==> src/rtl/ctech_clk_div_pkg.sv <==
// Shared types and helpers for the clock-divider sequencer.
package ctech_clk_div_pkg;

    typedef enum logic [1:0] {
        IDLE  = 2'd0,
        RUN   = 2'd1,
        DRAIN = 2'd2,
        STOP  = 2'd3
    } state_e;

    localparam int unsigned MIN_RATIO = 2;

    // High-phase length of one output period: ceil(r/2).
    function automatic int unsigned hi_len(input int unsigned r);
        return (r + 1) / 2;
    endfunction

endpackage

==> src/rtl/ctech_clk_div_cnt.sv <==
// Period counter for the clock divider: counts 0..ratio-1, flags the wrap and
// produces the next-cycle duty value for the clock flop d pin.
module ctech_clk_div_cnt
    import ctech_clk_div_pkg::*;
#(
    parameter int unsigned CNT_W = 8
) (
    input  logic             clk,
    input  logic             rst,
    input  logic             run,
    input  logic             active_nxt,
    input  logic [CNT_W-1:0] ratio,
    input  logic [CNT_W-1:0] ratio_nxt,
    output logic             wrap_c,
    output logic [CNT_W-1:0] cnt_nxt_c,
    output logic             duty_nxt_c
);

    logic [CNT_W-1:0] cnt;

    // Duty is judged against the ratio that will be in force next cycle, so a
    // ratio load at the wrap shapes the very first cycle of the new period.
    always_comb begin
        wrap_c     = (cnt == ratio - CNT_W'(1));
        cnt_nxt_c  = (!run || wrap_c) ? '0 : cnt + CNT_W'(1);
        duty_nxt_c = active_nxt && (cnt_nxt_c < CNT_W'(hi_len(32'(ratio_nxt))));
    end

    always_ff @(posedge clk) begin
        if (rst) begin
            cnt <= '0;
        end else begin
            cnt <= cnt_nxt_c;
        end
    end

endmodule

==> src/rtl/ctech_lib_clk_div_seq.sv <==
// Divide-by-N sequencer for the clock-network flop (d/rstb) with glitch-free ratio
// handshake. Optional period counter output under CTECH_CLK_DIV_PERIOD_CNT_EN.
module ctech_lib_clk_div_seq
    import ctech_clk_div_pkg::*;
#(
    parameter int unsigned CNT_W     = 8,
    parameter int unsigned DEF_RATIO = 2
) (
    input  logic             clk,
    input  logic             rst,
    input  logic             div_en,
    input  logic             ratio_req,
    input  logic [CNT_W-1:0] ratio_val,
    output logic             ratio_ack,
    output logic             ff_d,
    output logic             ff_rstb,
    output logic             period_start,
    output logic             busy
`ifdef CTECH_CLK_DIV_PERIOD_CNT_EN
    ,
    output logic [15:0]      period_cnt
`endif
);

    state_e           state;
    state_e           state_nxt;
    logic [CNT_W-1:0] ratio;
    logic [CNT_W-1:0] ratio_nxt;
    logic [CNT_W-1:0] ratio_clamped;
    logic             ack_q;
    logic             req_ok;
    logic             load;
    logic             wrap;
    logic [CNT_W-1:0] cnt_nxt;
    logic             duty_nxt;
    logic             active_nxt;
    logic             busy_nxt;
    logic             ps_nxt;

    // A request still high during the ack cycle or the one after is the old one.
    assign req_ok        = ratio_req && !ratio_ack && !ack_q;
    assign ratio_clamped = (ratio_val < CNT_W'(MIN_RATIO)) ? CNT_W'(MIN_RATIO) : ratio_val;

    ctech_clk_div_cnt #(
        .CNT_W (CNT_W)
    ) u_cnt (
        .clk        (clk),
        .rst        (rst),
        .run        (state != IDLE),
        .active_nxt (active_nxt),
        .ratio      (ratio),
        .ratio_nxt  (ratio_nxt),
        .wrap_c     (wrap),
        .cnt_nxt_c  (cnt_nxt),
        .duty_nxt_c (duty_nxt)
    );

    always_ff @(posedge clk) begin
        if (rst) begin
            state <= IDLE;
        end else begin
            state <= state_nxt;
        end
    end

    // Transitions; a stop or reload that coincides with the wrap takes effect at once
    // so no extra old-ratio period is emitted.
    always_comb begin
        state_nxt = state;
        load      = 1'b0;
        case (state)
            IDLE: begin
                load = req_ok;
                if (div_en) state_nxt = RUN;
            end
            RUN: begin
                if (!div_en) begin
                    state_nxt = wrap ? IDLE : STOP;
                end else if (req_ok) begin
                    if (wrap) load = 1'b1;
                    else      state_nxt = DRAIN;
                end
            end
            DRAIN: begin
                if (wrap) begin
                    load      = 1'b1;
                    state_nxt = RUN;
                end
            end
            STOP: begin
                if (wrap) state_nxt = IDLE;
            end
            default: state_nxt = IDLE;
        endcase
    end

    always_comb begin
        ratio_nxt  = load ? ratio_clamped : ratio;
        active_nxt = (state_nxt != IDLE);
        busy_nxt   = (state_nxt == RUN) || (state_nxt == DRAIN);
        ps_nxt     = active_nxt && (cnt_nxt == '0);
    end

    always_ff @(posedge clk) begin
        if (rst) begin
            ratio        <= CNT_W'(DEF_RATIO);
            ratio_ack    <= 1'b0;
            ack_q        <= 1'b0;
            ff_d         <= 1'b0;
            ff_rstb      <= 1'b0;
            period_start <= 1'b0;
            busy         <= 1'b0;
        end else begin
            ratio        <= ratio_nxt;
            ratio_ack    <= load;
            ack_q        <= ratio_ack;
            ff_d         <= duty_nxt;
            ff_rstb      <= 1'b1;
            period_start <= ps_nxt;
            busy         <= busy_nxt;
        end
    end

`ifdef CTECH_CLK_DIV_PERIOD_CNT_EN
    // Saturating count of output periods since the last reset or ratio change.
    always_ff @(posedge clk) begin
        if (rst || ratio_ack) begin
            period_cnt <= '0;
        end else if (period_start && (period_cnt != 16'hFFFF)) begin
            period_cnt <= period_cnt + 16'd1;
        end
    end
`endif

endmodule

==> config.mk <==
export PLATFORM = asap7
export DESIGN_NAME = ctech_lib_clk_div_seq
export DESIGN_NICKNAME = d
export VERILOG_FILES = /design/src/rtl/ctech_clk_div_pkg.sv /design/src/rtl/ctech_clk_div_cnt.sv /design/src/rtl/ctech_lib_clk_div_seq.sv
export SDC_FILE = /design/constraint.sdc
export NUM_CORES = 1
export LEC_CHECK = 0
export BUFFER_PORTS_ARGS = -buffer_cell BUFx2_ASAP7_75t_R
export CAP_MARGIN = 20
export CORE_MARGIN = 1.2
export CORE_UTILIZATION = 40
export CORNER = WC
export CTS_CLUSTER_SIZE = 40
export DETAILED_ROUTE_END_ITERATION = 12
export SETUP_SLACK_MARGIN = 10.0
export SYNTH_ARGS = -nofsm -noshare
export SYNTH_HDL_FRONTEND = slang
export SYNTH_SLANG_ARGS = --single-unit
==> constraint.sdc <==
# times in ps, capacitances in fF
create_clock -name clk -period 890 [get_ports clk]
set_input_delay 89 -clock clk [delete_from_list [all_inputs] [get_ports clk]]
set_output_delay 89 -clock clk [all_outputs]
set_load 2 [all_outputs]
==> results.json, run 1 <==
{
  "place_congestion": 0.546,
  "crit_type": "reg -> reg",
  "setup.worst_path.end_class": "register",
  "outcome": "completed",
  "cts.repair.resized": 0,
  "synthesis.nets": 228,
  "period_share_pct": 86.2,
  "crit_path_max_fanout": 9,
  "cts_buffer_depth": 2,
  "cts_tree": "done",
  "fin_nets": 239,
  "drtPass1Iterations": 3,
  "fin_crit_ps": 767,
  "core-area_sq_um": 66.5,
  "cts_max_level": 1,
  "worst-slew-pin-transition_ps": 155,
  "ioPinCount": 17,
  "crit_end": "ff_d",
  "finalHoldViolCount": 0,
  "num_antenna_cells": 0,
  "syn2layout_area_growth_pct": 7.24,
  "drv_slew": 0,
  "tns_ps": 0,
  "cts_buffers": 3,
  "port_buffers": 16,
  "grt_max_degree": 16,
  "grt_pass1_wl_um": 853,
  "synth_seq_cells": 24,
  "slowest_stage": "DFFHQNx1",
  "relSlewSlack_pct": 51.7,
  "most-common-layout-cells": "24 x DFFHQNx1, 20 x INVx1, 19 x BUFx2",
  "hold_path.class": "in -> reg",
  "reg2reg_to": "ff_d",
  "drive_gt1_share_pct": 33.2,
  "grt_pass1_vias": 1774,
  "fillers": 356,
  "cpPeakStageDelay_ps": 151,
  "cts_root_buf": "BUFx2",
  "die-area_sq_um": 114,
  "reg2reg_from": "ratio[1]",
  "via_per_inst": 6.88,
  "vdd_drop_max_mv": 0.669,
  "worstPathRequired_ps": 949,
  "netlist_instances": 216,
  "via_count": 1969,
  "yosys.area.top_type": "DFFHQNx1",
  "yosysWarnings": 1,
  "hpwl_um": 421,
  "yosysSeqAreaShare_pct": 25.6,
  "syn_avg_cell_area_sq_um": 0.127,
  "clk_pin_slew_worst_paths_ps": 74,
  "ys_top_cells_by_area": "DFFHQNx1 26%, AND3x1 5.1%, NOR2x1 4.8%",
  "rows": 30,
  "synthDominantCellAreaShare_pct": 25.6,
  "synthesis.area_sq_um": 27.4,
  "fmax_mhz": 1300,
  "wire_per_inst_um": 1.89,
  "cts_setup_buffers": 0,
  "clock_skew_ps": 8.40,
  "power_uw": 77.4,
  "synth_async_sr_flop_share_pct": 0,
  "wirelength_um": 540,
  "r2r_cells": 11,
  "initial_core_util_pct": 41.2,
  "fin_hold_ws_ps": 40.6,
  "rsz0062_at_grt": "no",
  "holdBufCountCts": 0,
  "grt_util_all_layers_pct": 5.96,
  "crit_chain": "AND3x1 > AND5x1 > XNOR2x2 > NOR2x1 > AO21x1 > AOI21x1 > OR5x1 > AO21x1 > AOI21x1 > AND3x1 > AO31x2",
  "crit_start": "ratio[1]",
  "p_leak_nw": 329,
  "die_h_um": 10.7,
  "arrival_ps": 825,
  "drc": 0,
  "die_w_um": 10.7,
  "yosysUniqueCellTypes": 41,
  "place_ws_ps": 141,
  "cp-start-kind": "register",
  "drv_cap": 0,
  "finalWorstSetupSlack_ps": 123,
  "reg2reg_setup_slack_ps": 123,
  "p_per_area_mw_per_mm2": 2640,
  "grt_overflow": 0,
  "drtIter0Drc": 40,
  "clock_latency_ps": 78,
  "ant_nets": 0,
  "clkSinkCount": 24,
  "synth_ff_type": "DFFHQNx1",
  "final_common_cell": "DFFHQNx1",
  "setup_violations": 0
}
-- how the worst min path moves through the flow --
stage	slack [ps]	from	endpoint	cells past startpoint
6_report	41	ratio_val[5]	ratio[5]	3
5_1_grt	42	ratio_val[5]	ratio[5]	3
4_1_cts	43	ratio_val[5]	ratio[5]	3
3_5_place_dp	87	ratio_ack	ack_q	1
3_3_place_gp	89	ratio_ack	ack_q	1
2_1_floorplan	83	ratio_ack	ack_q	1
-- critical path, delay by kind of cell, from the launching register on --
kind,cells,cell delay [ps]
and+or+nand+nor,5,280
AOI/OAI and AO/OA,5,247
DFF,1,151
xor gates and xnor gates,1,64
-- sequential cells by signal, summed over array words and instances (netlist names) --
| signal | cells |
|---|---|
| ratio | 8 |
| u_cnt.cnt | 8 |
| state | 2 |
| ack_q | 1 |
| busy | 1 |
| ff_d | 1 |
| ff_rstb | 1 |
| period_start | 1 |
| ratio_ack | 1 |
-- cells by family (layout without fill, tap and decap cells) --
logic type / after synthesis / count (layout) / synth area share, %
adders and majority gates: 1 / 1 / 0.479
DFF: 24 / 24 / 25.6
buffers and inverters: 30 / 40 / 7.67
AOI/OAI and AO/OA: 55 / 55 / 25.2
and+or+nand+nor: 92 / 92 / 32.8
xor gates and xnor gates: 14 / 14 / 8.26
-- layout make-up --
class / instances / area, sq um / share of cell area, %
tap: 60 / 1.75 / 5.96
timing repair buffer: 16 / 1.17 / 3.97
multi-input combinational: 162 / 18.3 / 62.2
clock buffer: 3 / 0.219 / 0.745
inverter: 20 / 0.875 / 2.98
sequential: 24 / 7.00 / 23.8
clock inverter: 1 / 0.0729 / 0.248
-- layer usage --
layer / up-vias / routed length [um] / global-route usage (%)
M3: 106 / 263 / 12.0
M6: 0 / 0 / 0
M4: 14 / 38 / 1.33
M7: - / 0 / 0
M1: 788 / - / -
M2: 1061 / 225 / 14.1
M5: 0 / 11 / 1.38
-- power by group --
part | total, mW | switching [mW] | internal [mW]
clock | 0.0118 | 0.00864 | 0.00317
sequential | 0.0321 | 0.00321 | 0.0288
combinational | 0.0336 | 0.0177 | 0.0156
-- metrics by stage --
stage | std cells | cell area [sq um] | utilization, %
floorplan | 216 | 27.4 | -
global placement | 282 | 29.1 | 43.7
detailed placement | 282 | 29.1 | 43.7
CTS | 286 | 29.3 | 44.1
global route | 286 | 29.3 | 44.1
finish | 286 | 29.3 | 44.1
-- cell usage after synthesis, types with 2 or more instances --
master	number
OA21x2	7
OA211x2	8
BUFx2	2
AND5x1	2
AOI211x1	3
AND2x2	10
OR4x1	5
OAI21x1	3
NAND3x1	4
OR2x2	4
OR3x1	14
XOR2x2	7
AND4x1	2
OR5x1	2
BUFx6f	3
AO211x2	2
BUFx3	3
AO21x1	12
NOR3x1	2
XNOR2x2	6
AO221x1	2
INVx1	20
OA33x2	2
AND3x1	16
AO31x2	2
AOI21x1	9
NAND2x1	13
NOR2x1	15
DFFHQNx1	24
Power figures use the tool's default switching activity.
==> inputs of run 2 (changes only) <==
ABC_AREA = 1   (was default)
CORE_MARGIN = default   (was 1.2)
SKIP_CTS_REPAIR_TIMING = 1   (was default)
==> run 2 against run 1 <==
Combinational power increased by 120%. Register-to-register slack worse by 39 ps. Synthesized cell count grew 37%. Clock power shrank 13%. Sequential power up 13%.
==> results.json, run 2 <==
{
  "outcome": "completed",
  "cp-start-kind": "register",
  "synthDominantCellAreaShare_pct": 20.5,
  "synthesis.nets": 308,
  "arrival_ps": 858,
  "r2r_cells": 17,
  "ant_nets": 0,
  "reg2reg_to": "ff_d",
  "final_common_cell": "NOR2x1",
  "grt_max_degree": 20,
  "tns_ps": 0,
  "clock_latency_ps": 75,
  "ys_top_cells_by_area": "DFFHQNx1 20%, OAI21x1 12%, NOR2x1 11%",
  "p_leak_nw": 380,
  "cts_max_level": 1,
  "most-common-layout-cells": "42 x NOR2x1, 41 x INVx1, 39 x NAND2x1",
  "grt_util_all_layers_pct": 6.12,
  "hold_path.class": "in -> reg",
  "fin_hold_ws_ps": 79.2,
  "via_per_inst": 5.87,
  "die_h_um": 11.2,
  "crit_type": "reg -> reg",
  "fmax_mhz": 1240,
  "reg2reg_from": "ratio[0]",
  "vdd_drop_max_mv": 0.883,
  "place_area_sq_um": 36.1,
  "via_count": 2184,
  "die_w_um": 11.2,
  "netlist_instances": 296,
  "drive_gt1_share_pct": 23.5,
  "num_antenna_cells": 0,
  "synth.most_common_cell": "NOR2x1",
  "crit_path_max_fanout": 13,
  "die-area_sq_um": 126,
  "drv_cap": 0,
  "clock_skew_ps": 8.73,
  "yosys.area.top_type": "DFFHQNx1",
  "cts_buffers": 3,
  "fin_crit_ps": 805,
  "yosysSeqAreaShare_pct": 20.5,
  "drc": 0,
  "cts_tree": "done",
  "p_per_area_mw_per_mm2": 3280,
  "syn2layout_area_growth_pct": 6.45,
  "drtIter0Drc": 33,
  "hpwl_um": 495,
  "fin_nets": 320,
  "reg_top3": "ratio: 8 flops, u_cnt.cnt: 8 flops, state: 2 flops",
  "ioPinCount": 17,
  "period_share_pct": 90.5,
  "setup.worst_path.end_class": "register",
  "rsz0062_at_grt": "no",
  "finalHoldViolCount": 0,
  "dr_wl_m3_um": 297,
  "worst-slew-pin-transition_ps": 198,
  "multiInputGateArea_sq_um": 23.5,
  "grt_overflow": 0,
  "grt_pass1_vias": 2125,
  "synth_ff_type": "DFFHQNx1",
  "worstPathRequired_ps": 942,
  "min_from": "ratio_val[7]",
  "dp.cells": 369,
  "initial_core_util_pct": 41.7,
  "reg2reg_setup_slack_ps": 85,
  "cts_buffer_depth": 2,
  "final_area_sq_um": 36.3,
  "yosysUniqueCellTypes": 35,
  "clk_pin_slew_worst_paths_ps": 66,
  "ys_top_cells_by_count": "42 x NOR2x1, 41 x INVx1, 39 x NAND2x1",
  "setup_violations": 0,
  "wl_m4_um": 23,
  "rows": 33,
  "synth_seq_cells": 24,
  "core-area_sq_um": 81.8,
  "wire_per_inst_um": 1.57,
  "syn_avg_cell_area_sq_um": 0.115,
  "synthesis.area_sq_um": 34.1,
  "drv_slew": 0,
  "grt_pass1_wl_um": 976,
  "wirelength_um": 585,
  "wl_m2_um": 248,
  "clkSinkCount": 24,
  "cts_root_buf": "BUFx2",
  "port_buffers": 16,
  "whs_path_depth": 4,
  "relSlewSlack_pct": 38.1,
  "synth_async_sr_flop_share_pct": 0,
  "fillers": 452,
  "place_congestion": 0.527,
  "drtPass1Iterations": 3,
  "yosysWarnings": 1,
  "seqCellArea_sq_um": 7.00,
  "final_util_pct": 44.4,
  "instances_no_fill": 372,
  "min_to": "ratio[7]"
}
-- run 2: changes by cell type in the layout (fill, tap and decap cells not counted), sizes merged, moves of 8 or more --
cell,before,now
NAND2,13,53
NOR2,15,46
AO21,13,5
OR3,14,6
INV,21,47
OAI21,3,34
-- run 2: worst max-delay path, cell delays in order (launching register included) --
cell      delay (ps)
DFFHQNx1         132
NAND2x2           65
NOR2x2            47
AOI21x1           36
NOR3x1            28
NOR2x1            31
NAND2x2           23
NOR3x1            99
BUFx2             67
OAI21x1           17
NAND2x1           27
NAND2x1           26
NOR2x2            34
NAND3x2           27
XOR2x1            48
AOI21x1           28
OAI21x1           23
AOI21x1           19
-- run 2: area by class of cell --
class                           count  area share, %
Multi-Input combinational cell    211           64.6
Sequential cell                    24           19.3
Inverter                           47           6.02
Tap cell                           66           5.29
Timing Repair Buffer               21           4.25
Clock buffer                        3          0.602
-- run 2: stage by stage --
stage	power, mW	worst slack, ps
final	0.119	84.5
after global routing	0.125	43.5
after CTS	0.120	82.6
after detailed placement	0.110	94.7
after global placement	0.110	104
after floorplan	0.106	181
-- run 2: how the worst max path moves through the flow --
| stage | from | endpoint | slack (ps) | depth (start not counted) |
|---|---|---|---|---|
| after floorplan | ratio[2] | ff_d | 181 | 20 |
| after global placement | ratio[0] | ff_d | 104 | 17 |
| after detailed placement | ratio[0] | ff_d | 95 | 17 |
| after CTS | ratio[0] | ff_d | 83 | 17 |
| after global routing | ratio[0] | ff_d | 43 | 17 |
| final | ratio[0] | ff_d | 85 | 17 |
-- run 2: where the power goes --
part	leakage (nW)	total, mW	internal [mW]	switching (mW)
logic	312	0.0726	0.0264	0.0459
clock network	2.83	0.0103	0.00275	0.00758
registers	65.7	0.0362	0.0312	0.00489
-- run 2: logic make-up after synthesis --
family | share of synthesized area (%)
flip-flops | 20.5
XOR/XNOR | 4.36
AND/OR/NAND/NOR | 44.7
buffers and inverters | 10.8
AO/OA/AOI/OAI | 19.7
-- run 2: routing by layer --
metal,global-route usage (%),part of all wire [%]
M6,0,0
M5,1.34,2.7
M2,14.3,42
M3,12.9,51
M7,0,0
M4,0.936,3.9
==> inputs of run 3 (changes only) <==
BUFFER_PORTS_ARGS = -buffer_cell BUFx4_ASAP7_75t_R   (was -buffer_cell BUFx2_ASAP7_75t_R)
SKIP_CTS_REPAIR_TIMING = default   (was 1)
==> run 3 against run 2 <==
Worst hold slack got worse by 17 ps. Fmax increased by 0.17%. Highest routed layer unchanged. Sequential share of layout area down 0.24 points. Core utilization increased by 0.57 points. Die area unchanged. Count of clock-buffer cells in the layout stayed put. Power grew 2.0%. Non-clock buffer count is 1 lower. Largest cell class unchanged. Critical path depth grew 3.
==> results.json, run 3 (same netlist as run 2, synthesis figures left out) <==
{
  "arrival_ps": 862,
  "num_antenna_cells": 0,
  "cts_root_buf": "BUFx2",
  "r2r_cells": 20,
  "dr_wl_m3_um": 316,
  "crit_end": "ff_d",
  "seqCellArea_sq_um": 7.00,
  "p_per_area_mw_per_mm2": 3300,
  "finalHoldViolCount": 0,
  "cts_setup_buffers": 0,
  "crit_start": "ratio[0]",
  "drtIter0Drc": 36,
  "die-area_sq_um": 126,
  "cp-start-kind": "register",
  "via_per_inst": 5.95,
  "reg2reg_setup_slack_ps": 86,
  "initial_core_util_pct": 41.7,
  "grt_pass1_wl_um": 1010,
  "cts.repair.resized": 0,
  "vdd_drop_max_mv": 0.647,
  "clock_latency_ps": 77,
  "via_count": 2213,
  "power_uw": 121,
  "setup_violations": 0,
  "drive_gt1_share_pct": 23.5,
  "relSlewSlack_pct": 32.1,
  "wl_m4_um": 10,
  "hold_path.class": "in -> reg",
  "wire_per_inst_um": 1.62,
  "worstPathRequired_ps": 947,
  "critPathMostFrequentCell": "NAND2x2",
  "wl_m2_um": 263,
  "finalWorstSetupSlack_ps": 85.9,
  "fin_crit_ps": 804,
  "drv_cap": 0,
  "crit_type": "reg -> reg",
  "cts_buffer_depth": 2,
  "fillers": 447,
  "crit_path_max_fanout": 15,
  "wirelength_um": 603,
  "cts_tree": "done",
  "most-common-layout-cells": "42 x NOR2x1, 41 x INVx1, 39 x NAND2x1",
  "die_h_um": 11.2,
  "place_congestion": 0.545,
  "cts_max_level": 1,
  "fin_hold_ws_ps": 61.8,
  "clkSinkCount": 24,
  "cts_buffers": 3,
  "slowest_stage": "DFFHQNx1",
  "multiInputGateArea_sq_um": 23.5,
  "worst-slew-pin-transition_ps": 217,
  "p_leak_nw": 392,
  "core-area_sq_um": 81.8,
  "reg2reg_from": "ratio[0]",
  "final_common_cell": "NOR2x1",
  "rows": 33,
  "cpPeakStageDelay_ps": 132,
  "grt_pass1_vias": 2223,
  "reg_top3": "ratio: 8 flops, u_cnt.cnt: 8 flops, state: 2 flops",
  "clk_pin_slew_worst_paths_ps": 72,
  "grt_util_all_layers_pct": 6.21,
  "holdBufCountCts": 0,
  "grt_overflow": 0,
  "grt_max_degree": 20,
  "crit_chain": "NAND2x2 > NOR2x2 > NAND3x2 > NOR2x1 > OAI21x1 > INVx2 > NAND2x2 > NOR2x2 > AOI21x1 > BUFx3 > NAND2x1 > NAND2x2 > NOR2x2 > NAND2x2 > OAI21x1 > NAND2x2 > XNOR2x1 > NAND2x1 > NOR2x1 > AOI21x1",
  "tns_ps": 0,
  "port_buffers": 16,
  "fmax_mhz": 1240,
  "drv_slew": 0,
  "reg2reg_to": "ff_d",
  "clock_skew_ps": 9.33,
  "ant_nets": 0,
  "drc": 0,
  "hpwl_um": 512,
  "ioPinCount": 17,
  "die_w_um": 11.2,
  "period_share_pct": 90.4,
  "syn2layout_area_growth_pct": 7.81,
  "outcome": "completed",
  "place_ws_ps": 94.2,
  "setup.worst_path.end_class": "register",
  "fin_nets": 319,
  "rsz0062_at_grt": "no",
  "drtPass1Iterations": 2
}
run 3: cell count changes in the layout (fill, tap and decap cells not counted), sizes merged:
cell,delta
INV,+1
BUF,-1
run 3: worst min-delay path by stage:
stage	startpoint	slack [ps]	depth (start not counted)	endpoint
floorplan	ratio_ack	84	1	ack_q
global placement	ratio_ack	88	1	ack_q
detailed placement	ratio_ack	88	1	ack_q
CTS	rst	63	2	state[0]
global route	rst	60	2	state[0]
finish	rst	62	2	state[0]
run 3: metrics by stage:
step                instances  area (sq um)  utilization [%]
CTS                       372          36.8             45.0
global placement          368          36.5             44.7
finish                    372          36.8             45.0
global route              372          36.8             45.0
detailed placement        368          36.5             44.7
floorplan                 296          34.1                -
run 3: worst max-delay path, delay by kind of cell (launching register included):
family | cells | cell delay (ps)
AO/OA/AOI/OAI | 4 | 97
XOR/XNOR | 1 | 18
buffers and inverters | 2 | 82
flip-flops | 1 | 132
AND/OR/NAND/NOR | 13 | 446
run 3: power by group:
| part | internal [mW] | leakage, nW | switching (mW) |
|---|---|---|---|
| combinational | 0.0274 | 323 | 0.0460 |
| sequential | 0.0312 | 65.7 | 0.00513 |
| clock | 0.00316 | 3.89 | 0.00817 |
run 3: final cells by class:
type                       count  share of cell area (%)
multi-input combinational    211                    63.8
inverter                      47                    5.94
timing repair buffer          20                    5.27
clock inverter                 1                   0.198
sequential                    24                    19.0
clock buffer                   3                   0.594
tap                           66                    5.23
run 3: metal layers:
layer  vias to the layer above  share of wire, %  track usage [%]
M7                           -                 0                0
M6                           0                 0                0
M5                           0               2.0             1.14
M4                          15               1.7             1.03
M3                          35                52             13.4
M2                        1222                44             14.2
M1                         941                 -                -
